File: config.mk
export PLATFORM = ihp-sg13g2
export DESIGN_NAME = div_seq_ctrl
export DESIGN_NICKNAME = d
export VERILOG_FILES = /design/src/rtl/div_pkg.sv /design/src/rtl/div_step.sv /design/src/rtl/div_seq_ctrl.sv
export SDC_FILE = /design/constraint.sdc
export NUM_CORES = 1
export LEC_CHECK = 0
export BUFFER_PORTS_ARGS = -buffer_cell sg13g2_buf_1
export CORE_ASPECT_RATIO = 0.9
export CORE_UTILIZATION = 26
export CTS_CLUSTER_SIZE = 8
export DETAILED_ROUTE_END_ITERATION = 8
export PLACE_DENSITY = 0.44
export RECOVER_POWER = 50
export SKIP_LAST_GASP = 1
export SYNTH_ARGS = -nofsm -noshare
export SYNTH_HDL_FRONTEND = slang
export SYNTH_SLANG_ARGS = --single-unit
export TNS_END_PERCENT = 20
File: constraint.sdc
create_clock -name clk -period 2.7 [get_ports clk]
set_input_delay 0.135 -clock clk [delete_from_list [all_inputs] [get_ports clk]]
set_output_delay 0.135 -clock clk [all_outputs]
set_load 0.02 [all_outputs]
File: src/rtl/div_pkg.sv
// Shared definitions for the sequential signed divider: state encoding,
// default operand width, result field offsets and the divide-by-zero quotient.
package div_pkg;

    localparam int DIV_WIDTH = 32;

    // Remainder sits in the upper half of the packed result and the quotient in the lower half.
    localparam int REM_LSB = 32;
    localparam int QUO_LSB = 0;

    localparam logic [DIV_WIDTH-1:0] DZ_QUOTIENT = '1;

    typedef enum logic [2:0] {
        IDLE,
        PREP,
        ITER,
        FIXUP,
        DONE
    } div_state_t;

endpackage

File: src/rtl/div_step.sv
// One restoring-division iteration: shift {A,Q} left, trial-subtract M,
// restore on a negative difference and shift the quotient bit into Q[0].
module div_step #(
    parameter int WIDTH = 32
) (
    input  logic [WIDTH:0]   a,
    input  logic [WIDTH-1:0] q,
    input  logic [WIDTH-1:0] m,
    output logic [WIDTH:0]   a_next,
    output logic [WIDTH-1:0] q_next
);

    // One extra bit of headroom so the sign of the trial difference is exact.
    logic [WIDTH+1:0] a_shift;
    logic [WIDTH+1:0] diff;
    logic             neg;

    assign a_shift = {a, q[WIDTH-1]};
    assign diff    = a_shift - {2'b00, m};
    assign neg     = diff[WIDTH+1];
    assign a_next  = neg ? a_shift[WIDTH:0] : diff[WIDTH:0];

    genvar gi;
    generate
        for (gi = 1; gi < WIDTH; gi++) begin : g_qshift
            assign q_next[gi] = q[gi-1];
        end
    endgenerate

    assign q_next[0] = ~neg;

endmodule

File: src/rtl/div_seq_ctrl.sv
// Multi-cycle signed restoring divider: one quotient bit per clock, with
// busy/done handshake, abort and divide-by-zero reporting.
module div_seq_ctrl
    import div_pkg::*;
#(
    parameter int WIDTH = DIV_WIDTH
) (
    input  logic               clk,
    input  logic               clr_n,
    input  logic               start,
    input  logic               abort,
    input  logic [WIDTH-1:0]   dividend,
    input  logic [WIDTH-1:0]   divisor,
    output logic               busy,
    output logic               done,
    output logic               div_zero,
    output logic [2*WIDTH-1:0] result
);

    localparam int CW = $clog2(WIDTH + 1);
    localparam logic [CW-1:0] CNT_LAST = CW'(WIDTH - 1);

    div_state_t state_reg, state_next;

    logic [WIDTH-1:0]   dividend_reg;
    logic [WIDTH-1:0]   divisor_reg;
    logic               sign_q_reg;
    logic               sign_r_reg;
    logic [WIDTH:0]     a_reg;
    logic [WIDTH-1:0]   q_reg;
    logic [WIDTH-1:0]   m_reg;
    logic [CW-1:0]      cnt_reg;
    logic [2*WIDTH-1:0] result_reg;
    logic               div_zero_reg;

    logic [WIDTH:0]     a_step;
    logic [WIDTH-1:0]   q_step;
    logic [WIDTH-1:0]   abs_dividend;
    logic [WIDTH-1:0]   abs_divisor;
    logic [WIDTH-1:0]   quo_fix;
    logic [WIDTH-1:0]   rem_fix;
    logic               divisor_zero;

    div_step #(.WIDTH(WIDTH)) u_step (
        .a      (a_reg),
        .q      (q_reg),
        .m      (m_reg),
        .a_next (a_step),
        .q_next (q_step)
    );

    // Magnitudes are taken as unsigned, so the most negative value maps to 2^(WIDTH-1).
    assign abs_dividend = dividend_reg[WIDTH-1] ? (~dividend_reg + 1'b1) : dividend_reg;
    assign abs_divisor  = divisor_reg[WIDTH-1]  ? (~divisor_reg + 1'b1)  : divisor_reg;
    assign quo_fix      = sign_q_reg ? (~q_reg + 1'b1) : q_reg;
    assign rem_fix      = sign_r_reg ? (~a_reg[WIDTH-1:0] + 1'b1) : a_reg[WIDTH-1:0];
    assign divisor_zero = (divisor_reg == '0);

    always_ff @(posedge clk or negedge clr_n) begin
        if (!clr_n) begin
            state_reg <= IDLE;
        end else begin
            state_reg <= state_next;
        end
    end

    always_comb begin
        state_next = state_reg;
        busy       = 1'b0;
        done       = 1'b0;
        case (state_reg)
            IDLE: begin
                if (start) state_next = PREP;
            end
            PREP: begin
                busy = 1'b1;
                if (abort)             state_next = IDLE;
                else if (divisor_zero) state_next = DONE;
                else                   state_next = ITER;
            end
            ITER: begin
                busy = 1'b1;
                if (abort)                     state_next = IDLE;
                else if (cnt_reg == CNT_LAST)  state_next = FIXUP;
            end
            FIXUP: begin
                busy = 1'b1;
                if (abort) state_next = IDLE;
                else       state_next = DONE;
            end
            DONE: begin
                done       = 1'b1;
                state_next = start ? PREP : IDLE;
            end
            default: state_next = IDLE;
        endcase
    end

    always_ff @(posedge clk or negedge clr_n) begin
        if (!clr_n) begin
            dividend_reg <= '0;
            divisor_reg  <= '0;
            sign_q_reg   <= 1'b0;
            sign_r_reg   <= 1'b0;
            a_reg        <= '0;
            q_reg        <= '0;
            m_reg        <= '0;
            cnt_reg      <= '0;
            result_reg   <= '0;
            div_zero_reg <= 1'b0;
        end else begin
            case (state_reg)
                IDLE, DONE: begin
                    if (start) begin
                        dividend_reg <= dividend;
                        divisor_reg  <= divisor;
                        sign_q_reg   <= dividend[WIDTH-1] ^ divisor[WIDTH-1];
                        sign_r_reg   <= dividend[WIDTH-1];
                    end
                end
                PREP: begin
                    if (!abort) begin
                        if (divisor_zero) begin
                            result_reg[REM_LSB +: WIDTH] <= dividend_reg;
                            result_reg[QUO_LSB +: WIDTH] <= DZ_QUOTIENT;
                            div_zero_reg                 <= 1'b1;
                        end else begin
                            q_reg   <= abs_dividend;
                            m_reg   <= abs_divisor;
                            a_reg   <= '0;
                            cnt_reg <= '0;
                        end
                    end
                end
                ITER: begin
                    if (!abort) begin
                        a_reg   <= a_step;
                        q_reg   <= q_step;
                        cnt_reg <= cnt_reg + 1'b1;
                    end
                end
                FIXUP: begin
                    if (!abort) begin
                        result_reg[REM_LSB +: WIDTH] <= rem_fix;
                        result_reg[QUO_LSB +: WIDTH] <= quo_fix;
                        div_zero_reg                 <= 1'b0;
                    end
                end
                default: ;
            endcase
        end
    end

    assign result   = result_reg;
    assign div_zero = div_zero_reg;

endmodule

==> results of run 1 <==
synthesized netlist by cell type (all sizes together) (26+ instances only):
library cell,n,area [um^2]
nand4,26,283
nor3,30,287
o21ai,200,1810
a21oi,156,1460
a21o,38,483
nor2,121,882
buf,243,2120
xnor2,108,1570
inv,78,430
nor2b,41,372
nand2b,47,437
nand3,30,272
mux2,77,1400
nand2,168,1220
xor2,67,973
dfrbpq,236,11600
cells in the final DEF, fill, tap and decap left out, drive strengths merged, types with 12 or more instances in the layout:
cell type  count
a21o          38
a21oi        156
a221oi        12
a22oi         22
buf          402
dfrbpq       236
inv           79
mux2          77
nand2        168
nand2b        47
nand3         30
nand4         26
nor2         121
nor2b         41
nor3          30
nor4          22
o21ai        200
or2           22
or3           17
or4           17
xnor2        108
xor2          67
critical path, cell delays in order (launching register included):
cell and delay [ns]:
dfrbpq_2 0.18, or4_1 0.24, nor4_2 0.17, nand4_1 0.20, nor4_2 0.21, nand3_1 0.11, buf_2 0.12, o21ai_1 0.15
buf_1 0.11, buf_1 0.08, buf_1 0.07, buf_1 0.06, buf_1 0.07, buf_1 0.08, buf_1 0.07, buf_1 0.06
buf_1 0.07, buf_1 0.08, buf_1 0.06, buf_1 0.07, a21oi_1 0.06, nand2b_1 0.10, o21ai_1 0.04
timing repair:
item,in CTS,in global routing
setup buffers,0,17
gates resized for setup,0,9
setup endpoints to repair,0,23
worst max path at each step:
stage	start	end	depth (start not counted)
3_5_place_dp	divisor_reg[0]$_DFFE_PN0P_	m_reg[5]$_DFFE_PN0P_	16
3_3_place_gp	divisor_reg[0]$_DFFE_PN0P_	result[51]$_DFFE_PN0P_	13
2_1_floorplan	a_reg[3]$_DFFE_PN0P_	result[63]$_DFFE_PN0P_	17
4_1_cts	divisor_reg[0]$_DFFE_PN0P_	m_reg[5]$_DFFE_PN0P_	16
5_1_grt	divisor_reg[2]$_DFFE_PN0P_	cnt_reg[1]$_DFFE_PN0P_	22
6_report	divisor_reg[3]$_DFFE_PN0P_	cnt_reg[1]$_DFFE_PN0P_	22
cell type report:
class                           instances  area, um^2  share of cell area [%]
Multi-Input combinational cell       1245       13100                    44.0
Sequential cell                       236       11600                    38.9
Timing Repair Buffer                  361        2790                    9.37
Clock buffer                           41        1860                    6.25
Inverter                               78         430                    1.44
Clock inverter                          1        10.9                  0.0366
metal layers:
layer   up-vias  routed length [um]  track usage [%]
Metal3      125               28200             10.5
Metal1     6486                   -                -
Metal4        2                 678           0.0592
Metal5        -                  41                0
Metal2     5641               32400             14.5
logic make-up (layout without fill, tap and decap cells):
family | count (synthesis) | in the layout | share of synthesized area [%]
compound gates | 428 | 428 | 15.3
buf+inv | 321 | 481 | 9.37
mux | 77 | 77 | 5.13
xor+xnor | 175 | 175 | 9.33
flops | 236 | 236 | 42.5
simple gates | 565 | 565 | 18.4
power by group:
part / internal (W) / switching (W)
clock: 0.00221 / 0.00113
sequential: 0.00628 / 0.000793
combinational: 0.00148 / 0.00187
stage by stage:
step / setup TNS [ns] / power [W] / util, %
3_3_place_gp: 0 / 0.0105 / 27.0
4_1_cts: 0 / 0.0139 / 28.8
2_1_floorplan: 0 / 0.00950 / -
5_1_grt: -0.0744 / 0.0145 / 28.9
3_5_place_dp: 0 / 0.0105 / 27.0
6_report: 0 / 0.0138 / 28.9
==> key figures, run 1 <==
Clocking
  – Num CTS Buffers: 39
  – Latest clock arrival within the worst-skew pair: 0.27 ns
  – Clock Root Buffer: buf_16
  – CTS tree: built
  – Reg clk slew, reported paths: 0.03 ns
  – Post-CTS Hold Fix Bufs: 0
  – CTS HTree Levels: 3
  – Sink Count: 236
  – Clk buf depth: 3

Setup path
  – Reg-to-reg endpoint: cnt_reg[1]$_DFFE_PN0P_
  – Worst endpoint required time: 2.85 ns
  – Classification of the worst setup path: flop to flop
  – Kind of end point of the critical path: flop
  – CP Data Arrival Time: 2.73 ns
  – CP Launch Type: flop
  – R2R setup slack: 0.12 ns
  – R2r startpoint: divisor_reg[3]$_DFFE_PN0P_
  – R2R depth: 22
  – Critical Path Fanout Max: 3

Floorplan
  – N_taps: 0
  – Die Ht: 342 um
  – Full die area: 129000 um^2
  – Die Width: 376 um
  – Core area: 103000 um^2
  – Initial Util: 26.4%
  – # IOs: 135
  – Row cnt: 80

Placement
  – Gp weighted congestion: 0.472
  – Port Buffers: 134
  – Placed Instances: 1903
  – Detailed Place HPWL: 50000 um
  – Cell Area, Placed: 27700 um^2
  – Pre-CTS setup slack: 0.118 ns

STA
  – Slew Limit Fails: 0
  – Final period util: 95.6%
  – Hold_ws: 0.0518 ns
  – Tmin final: 2.58 ns
  – Final WS setup: 0.119 ns
  – Slew @ Worst Pin: 0.454 ns
  – Fin. Hold Viols: 0
  – Fmax: 387 MHz
  – Max-fanout violation count: 0
  – Worst rel slew slack: 81.9%
  – Clock skew: 0.00897 ns
  – Setup violators final: 0
  – RSZ-0062 raised after global routing: true

Synthesis
  – Synth Flop Type: dfrbpq_1
  – Post-synthesis cell area: 27200 um^2
  – Sequential cell area fraction in the yosys report: 42.5%
  – Mapped Avg Cell Area: 15.1 um^2
  – Synth Instances: 1802
  – #FFs+latches synth: 236
  – Syn_nets: 1870
  – Yosys warns: 1
  – Synth cell types: 37

Hold path
  – Min-delay src: divisor[7]
  – WHS Path Cells: 2
  – Hold WC Path Type: input port to flop
  – Hold endpoint: divisor_reg[7]$_DFFE_PN0P_

Final layout
  – Share of cells above drive strength 1: 4.54%
  – Final Cell Area: 29800 um^2
  – Fillers: 6953
  – Finished Layout Cells: 1962
  – Number of flip-flops in the largest register: 64
  – Final-stage net count: 2029
  – Ant diodes: 0
  – Area grow syn2layout: 9.36%

GRT
  – Number of antenna violations at the first check in global routing: 0
  – Overall Global Routing Usage: 6.18%
  – GR Overflow Total: 0
  – Vias in the first global route: 13000
  – First-pass GRT wire length: 92200 um
  – Largest net degree at the start of global routing: 9

Power
  – VDD IR-drop max: 6.13 mV
  – Leakage power: 4710 nW
  – P per Cell Area: 462 nW/um^2

Status
  – Status: finished, final reports clean

Route
  – First-pass DRT Iterations: 4
  – Post-DRT Antenna Nets: 0
  – DR iter-0 viols: 556
  – Via count: 12300
  – Per-cell routed wire length: 31.3 um
  – Via density: 6.25
  – Final wirelength: 61300 um
  – DRC: 0

Job
  – Max-cap viol count: 0
(Power assumes the default switching activity.)
==> inputs of run 2 (changes only) <==
--- a/config.mk
+++ b/config.mk
@@ -6,8 +6,9 @@
 export NUM_CORES = 1
 export LEC_CHECK = 0
 export BUFFER_PORTS_ARGS = -buffer_cell sg13g2_buf_1
-export CORE_ASPECT_RATIO = 0.9
+export CORE_MARGIN = 18
 export CORE_UTILIZATION = 26
+export CTS_CLUSTER_DIAMETER = 50
 export CTS_CLUSTER_SIZE = 8
 export DETAILED_ROUTE_END_ITERATION = 8
 export PLACE_DENSITY = 0.44
==> key figures, run 2 (synthesis results as in run 1) <==
Final layout
  – Fillers: 6972
  – Commonest non-fill, non-tap cell in the layout: buf_1
  – Share of cells above drive strength 1: 6.02%
  – Final Cell Area: 31000 um^2
  – Number of flip-flops in the largest register: 64
  – Commonest non-fill, non-tap cells in the layout: buf_1 (320), dfrbpq_1 (236), o21ai_1 (200), nand2_1 (167), a21oi_1 (147)
  – Final-stage net count: 2028
  – Ant diodes: 0
  – Final cell utilization of the core: 29.8%
  – Area grow syn2layout: 13.8%

Setup path
  – Reg-to-reg endpoint: m_reg[6]$_DFFE_PN0P_
  – CP Launch Type: flop
  – R2R depth: 16
  – Critical Path Fanout Max: 8
  – Classification of the worst setup path: flop to flop
  – Critical path cell sequence: or4_1 -> nor4_2 -> nand4_1 -> buf_2 -> nor4_2 -> nand3_1 -> buf_4 -> o21ai_1 -> mux2_1 -> nand2b_2 -> inv_4 -> nand2b_2 -> buf_8 -> buf_1 -> nand2_1 -> o21ai_1
  – R2R setup slack: 0.17 ns
  – Critical Path Source: divisor_reg[0]$_DFFE_PN0P_
  – Slowest CP cell: or4_1
  – Kind of end point of the critical path: flop
  – R2r startpoint: divisor_reg[0]$_DFFE_PN0P_
  – CP Capture Point: m_reg[6]$_DFFE_PN0P_
  – Worst endpoint required time: 2.84 ns
  – CP Data Arrival Time: 2.67 ns
  – Critical path's largest stage delay: 0.27 ns

Route
  – Metal3 Wirelength: 32900 um
  – Via count: 12000
  – DR iter-0 viols: 462
  – Via density: 6.04
  – DRC: 0
  – Post-DRT Antenna Nets: 0
  – Per-cell routed wire length: 30.5 um
  – Metal2 Wirelength: 27400 um
  – Routed Metal4 length: 477 um
  – Final wirelength: 60800 um
  – First-pass DRT Iterations: 4

GRT
  – Largest net degree at the start of global routing: 9
  – First-pass GRT wire length: 91400 um
  – GR Overflow Total: 0
  – Vias in the first global route: 13000
  – Number of antenna violations at the first check in global routing: 0
  – Overall Global Routing Usage: 6.11%

Placement
  – Port Buffers: 134
  – Detailed Place HPWL: 49900 um
  – Gp weighted congestion: 0.481
  – Cell Area, Placed: 27600 um^2

Floorplan
  – Row cnt: 85
  – N_taps: 0
  – Core area: 104000 um^2
  – Initial Util: 26.2%
  – Die Width: 360 um
  – Full die area: 129000 um^2
  – # IOs: 135
  – Die Ht: 360 um

Clocking
  – Num CTS Buffers: 53
  – CTS tree: built
  – Clk buf depth: 3
  – Latest clock arrival within the worst-skew pair: 0.28 ns
  – Sink Count: 236
  – Clock Root Buffer: buf_16
  – Reg clk slew, reported paths: 0.02 ns
  – CTS HTree Levels: 3

STA
  – Fmax: 396 MHz
  – Fin. Hold Viols: 0
  – Slew Limit Fails: 0
  – Slew @ Worst Pin: 0.507 ns
  – Tmin final: 2.53 ns
  – Max-fanout violation count: 0
  – Clock skew: 0.0117 ns
  – Hold_ws: 0.0465 ns
  – Setup violators final: 0
  – Worst rel slew slack: 79.8%
  – Final period util: 93.5%

Power
  – VDD IR-drop max: 7.79 mV
  – P per Cell Area: 496 nW/um^2
  – Leakage power: 4720 nW

Hold path
  – WHS Path Cells: 2
  – Hold WC Path Type: input port to flop

Job
  – Max-cap viol count: 0

Status
  – Status: finished, final reports clean
## run 2: cell count changes in the layout (fill, tap and decap cells not counted)
cell / previous run / this run
buf_8: 7 / 9
inv_4: 2 / 7
buf_16: 41 / 63
dfrbpq_2: 4 / 0
dfrbpq_1: 232 / 236
dlygate4sd3_1: 0 / 8
inv_1: 77 / 86
buf_2: 10 / 7
buf_4: 5 / 9
inv_2: 0 / 5
buf_1: 339 / 320
## run 2: how the worst min path moves through the flow
stage | start | end | slack [ns]
global placement | result[43]$_DFFE_PN0P_ | result[43]$_DFFE_PN0P_ | 0.27
finish | divisor[26] | divisor_reg[26]$_DFFE_PN0P_ | 0.05
detailed placement | result[48]$_DFFE_PN0P_ | result[48]$_DFFE_PN0P_ | 0.28
CTS | divisor[26] | divisor_reg[26]$_DFFE_PN0P_ | 0.00004
global route | dividend[2] | dividend_reg[2]$_DFFE_PN0P_ | 0.005
floorplan | clr_n | a_reg[0]$_DFFE_PN0P_ | 0.23
## run 2: metrics by stage
stage | std cells | worst slack (ns) | total power [W] | TNS, ns
floorplan | 1802 | 0.515 | 0.00950 | 0
global placement | 1894 | 0.196 | 0.0104 | 0
detailed placement | 1894 | 0.0812 | 0.0105 | 0
CTS | 1992 | 0.0692 | 0.0155 | 0
global route | 1995 | -0.0613 | 0.0161 | -0.671
finish | 1995 | 0.174 | 0.0154 | 0
## run 2: power by group
group          switching, W  total [W]  internal [W]
logic               0.00185    0.00330       0.00145
registers          0.000786    0.00706       0.00627
clock network       0.00140    0.00501       0.00361
total               0.00403     0.0154        0.0113
## run 2: area by class of cell
type / count / area, um^2 / area share, %
Multi-Input combinational cell: 1245 / 13100 / 42.3
Clock buffer: 70 / 3020 / 9.76
Timing Repair Buffer: 346 / 2690 / 8.70
Clock inverter: 20 / 151 / 0.486
Inverter: 78 / 430 / 1.39
Sequential cell: 236 / 11600 / 37.3
## run 2: metal layers
metal | global-route usage (%) | share of wire (%)
Metal5 | 0 | 0
Metal4 | 0 | 0.78
Metal3 | 12.2 | 54
Metal2 | 12.2 | 45
## run 2: what timing repair did
| item | 4_1_cts | 5_1_grt |
|---|---|---|
| hold buffers | 8 | 0 |
| setup buffers | 0 | 3 |
| setup endpoints to repair | 0 | 91 |
| gates resized for setup | 0 | 1 |
| hold endpoints to repair | 8 | 0 |
## run 2: worst max-delay path, delay by kind of cell (launching register included)
family | cells | cell delay (ns)
DFF | 1 | 0.21
AOI/OAI and AO/OA | 2 | 0.20
and+or+nand+nor | 8 | 1.25
buffers and inverters | 5 | 0.58
muxes | 1 | 0.13
==> inputs of run 3 (changes only) <==
--- a/config.mk
+++ b/config.mk
@@ -8,6 +8,7 @@
 export BUFFER_PORTS_ARGS = -buffer_cell sg13g2_buf_1
 export CORE_MARGIN = 18
 export CORE_UTILIZATION = 26
+export CTS_BUF_LIST = sg13g2_buf_2
 export CTS_CLUSTER_DIAMETER = 50
 export CTS_CLUSTER_SIZE = 8
 export DETAILED_ROUTE_END_ITERATION = 8
==> key figures, run 3 (synthesis results as in run 1) <==
Status
  – Status: finished, final reports clean

GRT
  – Number of antenna violations at the first check in global routing: 0
  – Vias in the first global route: 13300
  – GR Overflow Total: 0
  – Largest net degree at the start of global routing: 9
  – First-pass GRT wire length: 92300 um
  – Overall Global Routing Usage: 6.16%

STA
  – Setup violators final: 0
  – Clock skew: 0.0497 ns
  – Fin. Hold Viols: 0
  – Max-fanout violation count: 0
  – Tmin final: 2.54 ns
  – Fmax: 394 MHz
  – Worst rel slew slack: 80.2%
  – Slew @ Worst Pin: 0.497 ns
  – Final period util: 93.9%
  – Slew Limit Fails: 0

Final layout
  – Commonest non-fill, non-tap cells in the layout: buf_1 (321), dfrbpq_1 (236), o21ai_1 (200), nand2_1 (167), a21oi_1 (147)
  – Area grow syn2layout: 8.63%
  – Ant diodes: 0
  – Area of the multi-input gates: 13100 um^2
  – Number of flip-flops in the largest register: 64
  – Share of cells above drive strength 1: 5.89%
  – Reg area: 11600 um^2
  – Final-stage net count: 2088
  – Fillers: 7106
  – Final cell utilization of the core: 28.5%
  – Commonest non-fill, non-tap cell in the layout: buf_1

Route
  – Via count: 12200
  – DRC: 0
  – Via density: 5.94
  – First-pass DRT Iterations: 4
  – Post-DRT Antenna Nets: 0
  – Final wirelength: 61200 um
  – DR iter-0 viols: 490
  – Per-cell routed wire length: 29.8 um

Floorplan
  – Die Width: 360 um
  – Full die area: 129000 um^2
  – # IOs: 135
  – Die Ht: 360 um
  – Row cnt: 85
  – Core area: 104000 um^2
  – Initial Util: 26.2%
  – N_taps: 0

Setup path
  – CP Data Arrival Time: 2.93 ns
  – Critical path cell sequence: or4_1 -> nor4_2 -> nand4_1 -> buf_2 -> nor4_2 -> nand3_1 -> buf_4 -> o21ai_1 -> mux2_1 -> nand2b_2 -> inv_4 -> nand2b_2 -> buf_8 -> buf_1 -> nor2_1 -> a21oi_2
  – Critical Path Fanout Max: 8
  – R2R setup slack: 0.16 ns
  – Worst endpoint required time: 3.10 ns
  – Classification of the worst setup path: flop to flop
  – R2R depth: 16
  – Reg-to-reg endpoint: m_reg[12]$_DFFE_PN0P_
  – Slowest CP cell: or4_1
  – R2r startpoint: divisor_reg[0]$_DFFE_PN0P_
  – CP Launch Type: flop
  – Critical path's largest stage delay: 0.26 ns
  – Kind of end point of the critical path: flop

Placement
  – Gp weighted congestion: 0.481
  – Port Buffers: 134
  – Detailed Place HPWL: 49900 um

Job
  – Max-cap viol count: 0

Power
  – P per Cell Area: 399 nW/um^2
  – VDD IR-drop max: 7.68 mV
  – Leakage power: 4750 nW
  – Final total power: 0.0118 W

Clocking
  – Clock Root Buffer: buf_2
  – CTS tree: built
  – Reg clk slew, reported paths: 0.08 ns
  – Clk buf depth: 3
  – CTS HTree Levels: 3
  – Sink Count: 236
  – Latest clock arrival within the worst-skew pair: 0.54 ns
  – Num CTS Buffers: 53

Hold path
  – Hold WC Path Type: input port to async pin
run 3: cell types whose count changed in the layout (fill, tap and decap cells not counted), sizes merged:
cell and change:
dlygate4sd3 +58, inv +13, buf -11
run 3: metrics by stage:
stage | instance area, um^2 | hold slack [ns] | worst slack (ns) | instances | setup TNS (ns)
after floorplan | 27200 | 0.232 | 0.515 | 1802 | 0
after global placement | 27600 | 0.275 | 0.196 | 1894 | 0
after detailed placement | 27600 | 0.276 | 0.0812 | 1894 | 0
after CTS | 29500 | 0.0961 | 0.0532 | 2050 | 0
after global routing | 29600 | 0.0228 | -0.0795 | 2055 | -0.922
final | 29600 | 0.117 | 0.164 | 2055 | 0
run 3: power breakdown:
group | switching (W) | internal (W)
sequential | 0.000789 | 0.00620
combinational | 0.00185 | 0.00150
clock | 0.000950 | 0.000505
total | 0.00359 | 0.00821
run 3: worst max-delay path by stage:
stage | startpoint | endpoint | slack (ns) | depth (start not counted)
2_1_floorplan | a_reg[3]$_DFFE_PN0P_ | result[63]$_DFFE_PN0P_ | 0.51 | 17
3_3_place_gp | divisor_reg[0]$_DFFE_PN0P_ | m_reg[27]$_DFFE_PN0P_ | 0.20 | 14
3_5_place_dp | divisor_reg[1]$_DFFE_PN0P_ | m_reg[20]$_DFFE_PN0P_ | 0.08 | 14
4_1_cts | divisor_reg[0]$_DFFE_PN0P_ | m_reg[20]$_DFFE_PN0P_ | 0.05 | 14
5_1_grt | divisor_reg[0]$_DFFE_PN0P_ | m_reg[12]$_DFFE_PN0P_ | -0.08 | 16
6_report | divisor_reg[0]$_DFFE_PN0P_ | m_reg[12]$_DFFE_PN0P_ | 0.16 | 16
run 3: area by class of cell:
type / instances / area share, %
Clock inverter: 33 / 0.988
Inverter: 78 / 1.45
Multi-Input combinational cell: 1245 / 44.3
Clock buffer: 57 / 1.75
Sequential cell: 236 / 39.1
Timing Repair Buffer: 406 / 12.4
run 3: worst max-delay path: cells and delay by family, from the launching register on:
family	cells	cell delay [ns]
compound gates	2	0.20
buf+inv	5	0.58
flops	1	0.24
mux	1	0.13
simple gates	8	1.24
run 3: timing repair:
| action | in CTS | in global routing |
|---|---|---|
| endpoints found under the hold margin | 71 | 0 |
| hold buffers | 66 | 0 |
| resized for setup | 0 | 2 |
| setup endpoints to repair | 0 | 111 |
| setup buffers | 0 | 5 |
run 3: per-layer routing:
metal   wire length (um)  share of wire, %  vias up  track usage [%]
Metal4               464              0.76        0                0
Metal5                 0                 0        -                0
Metal1                 -                 -     6622                -
Metal2             27700                45     5492             12.2
Metal3             33000                54       90             12.3
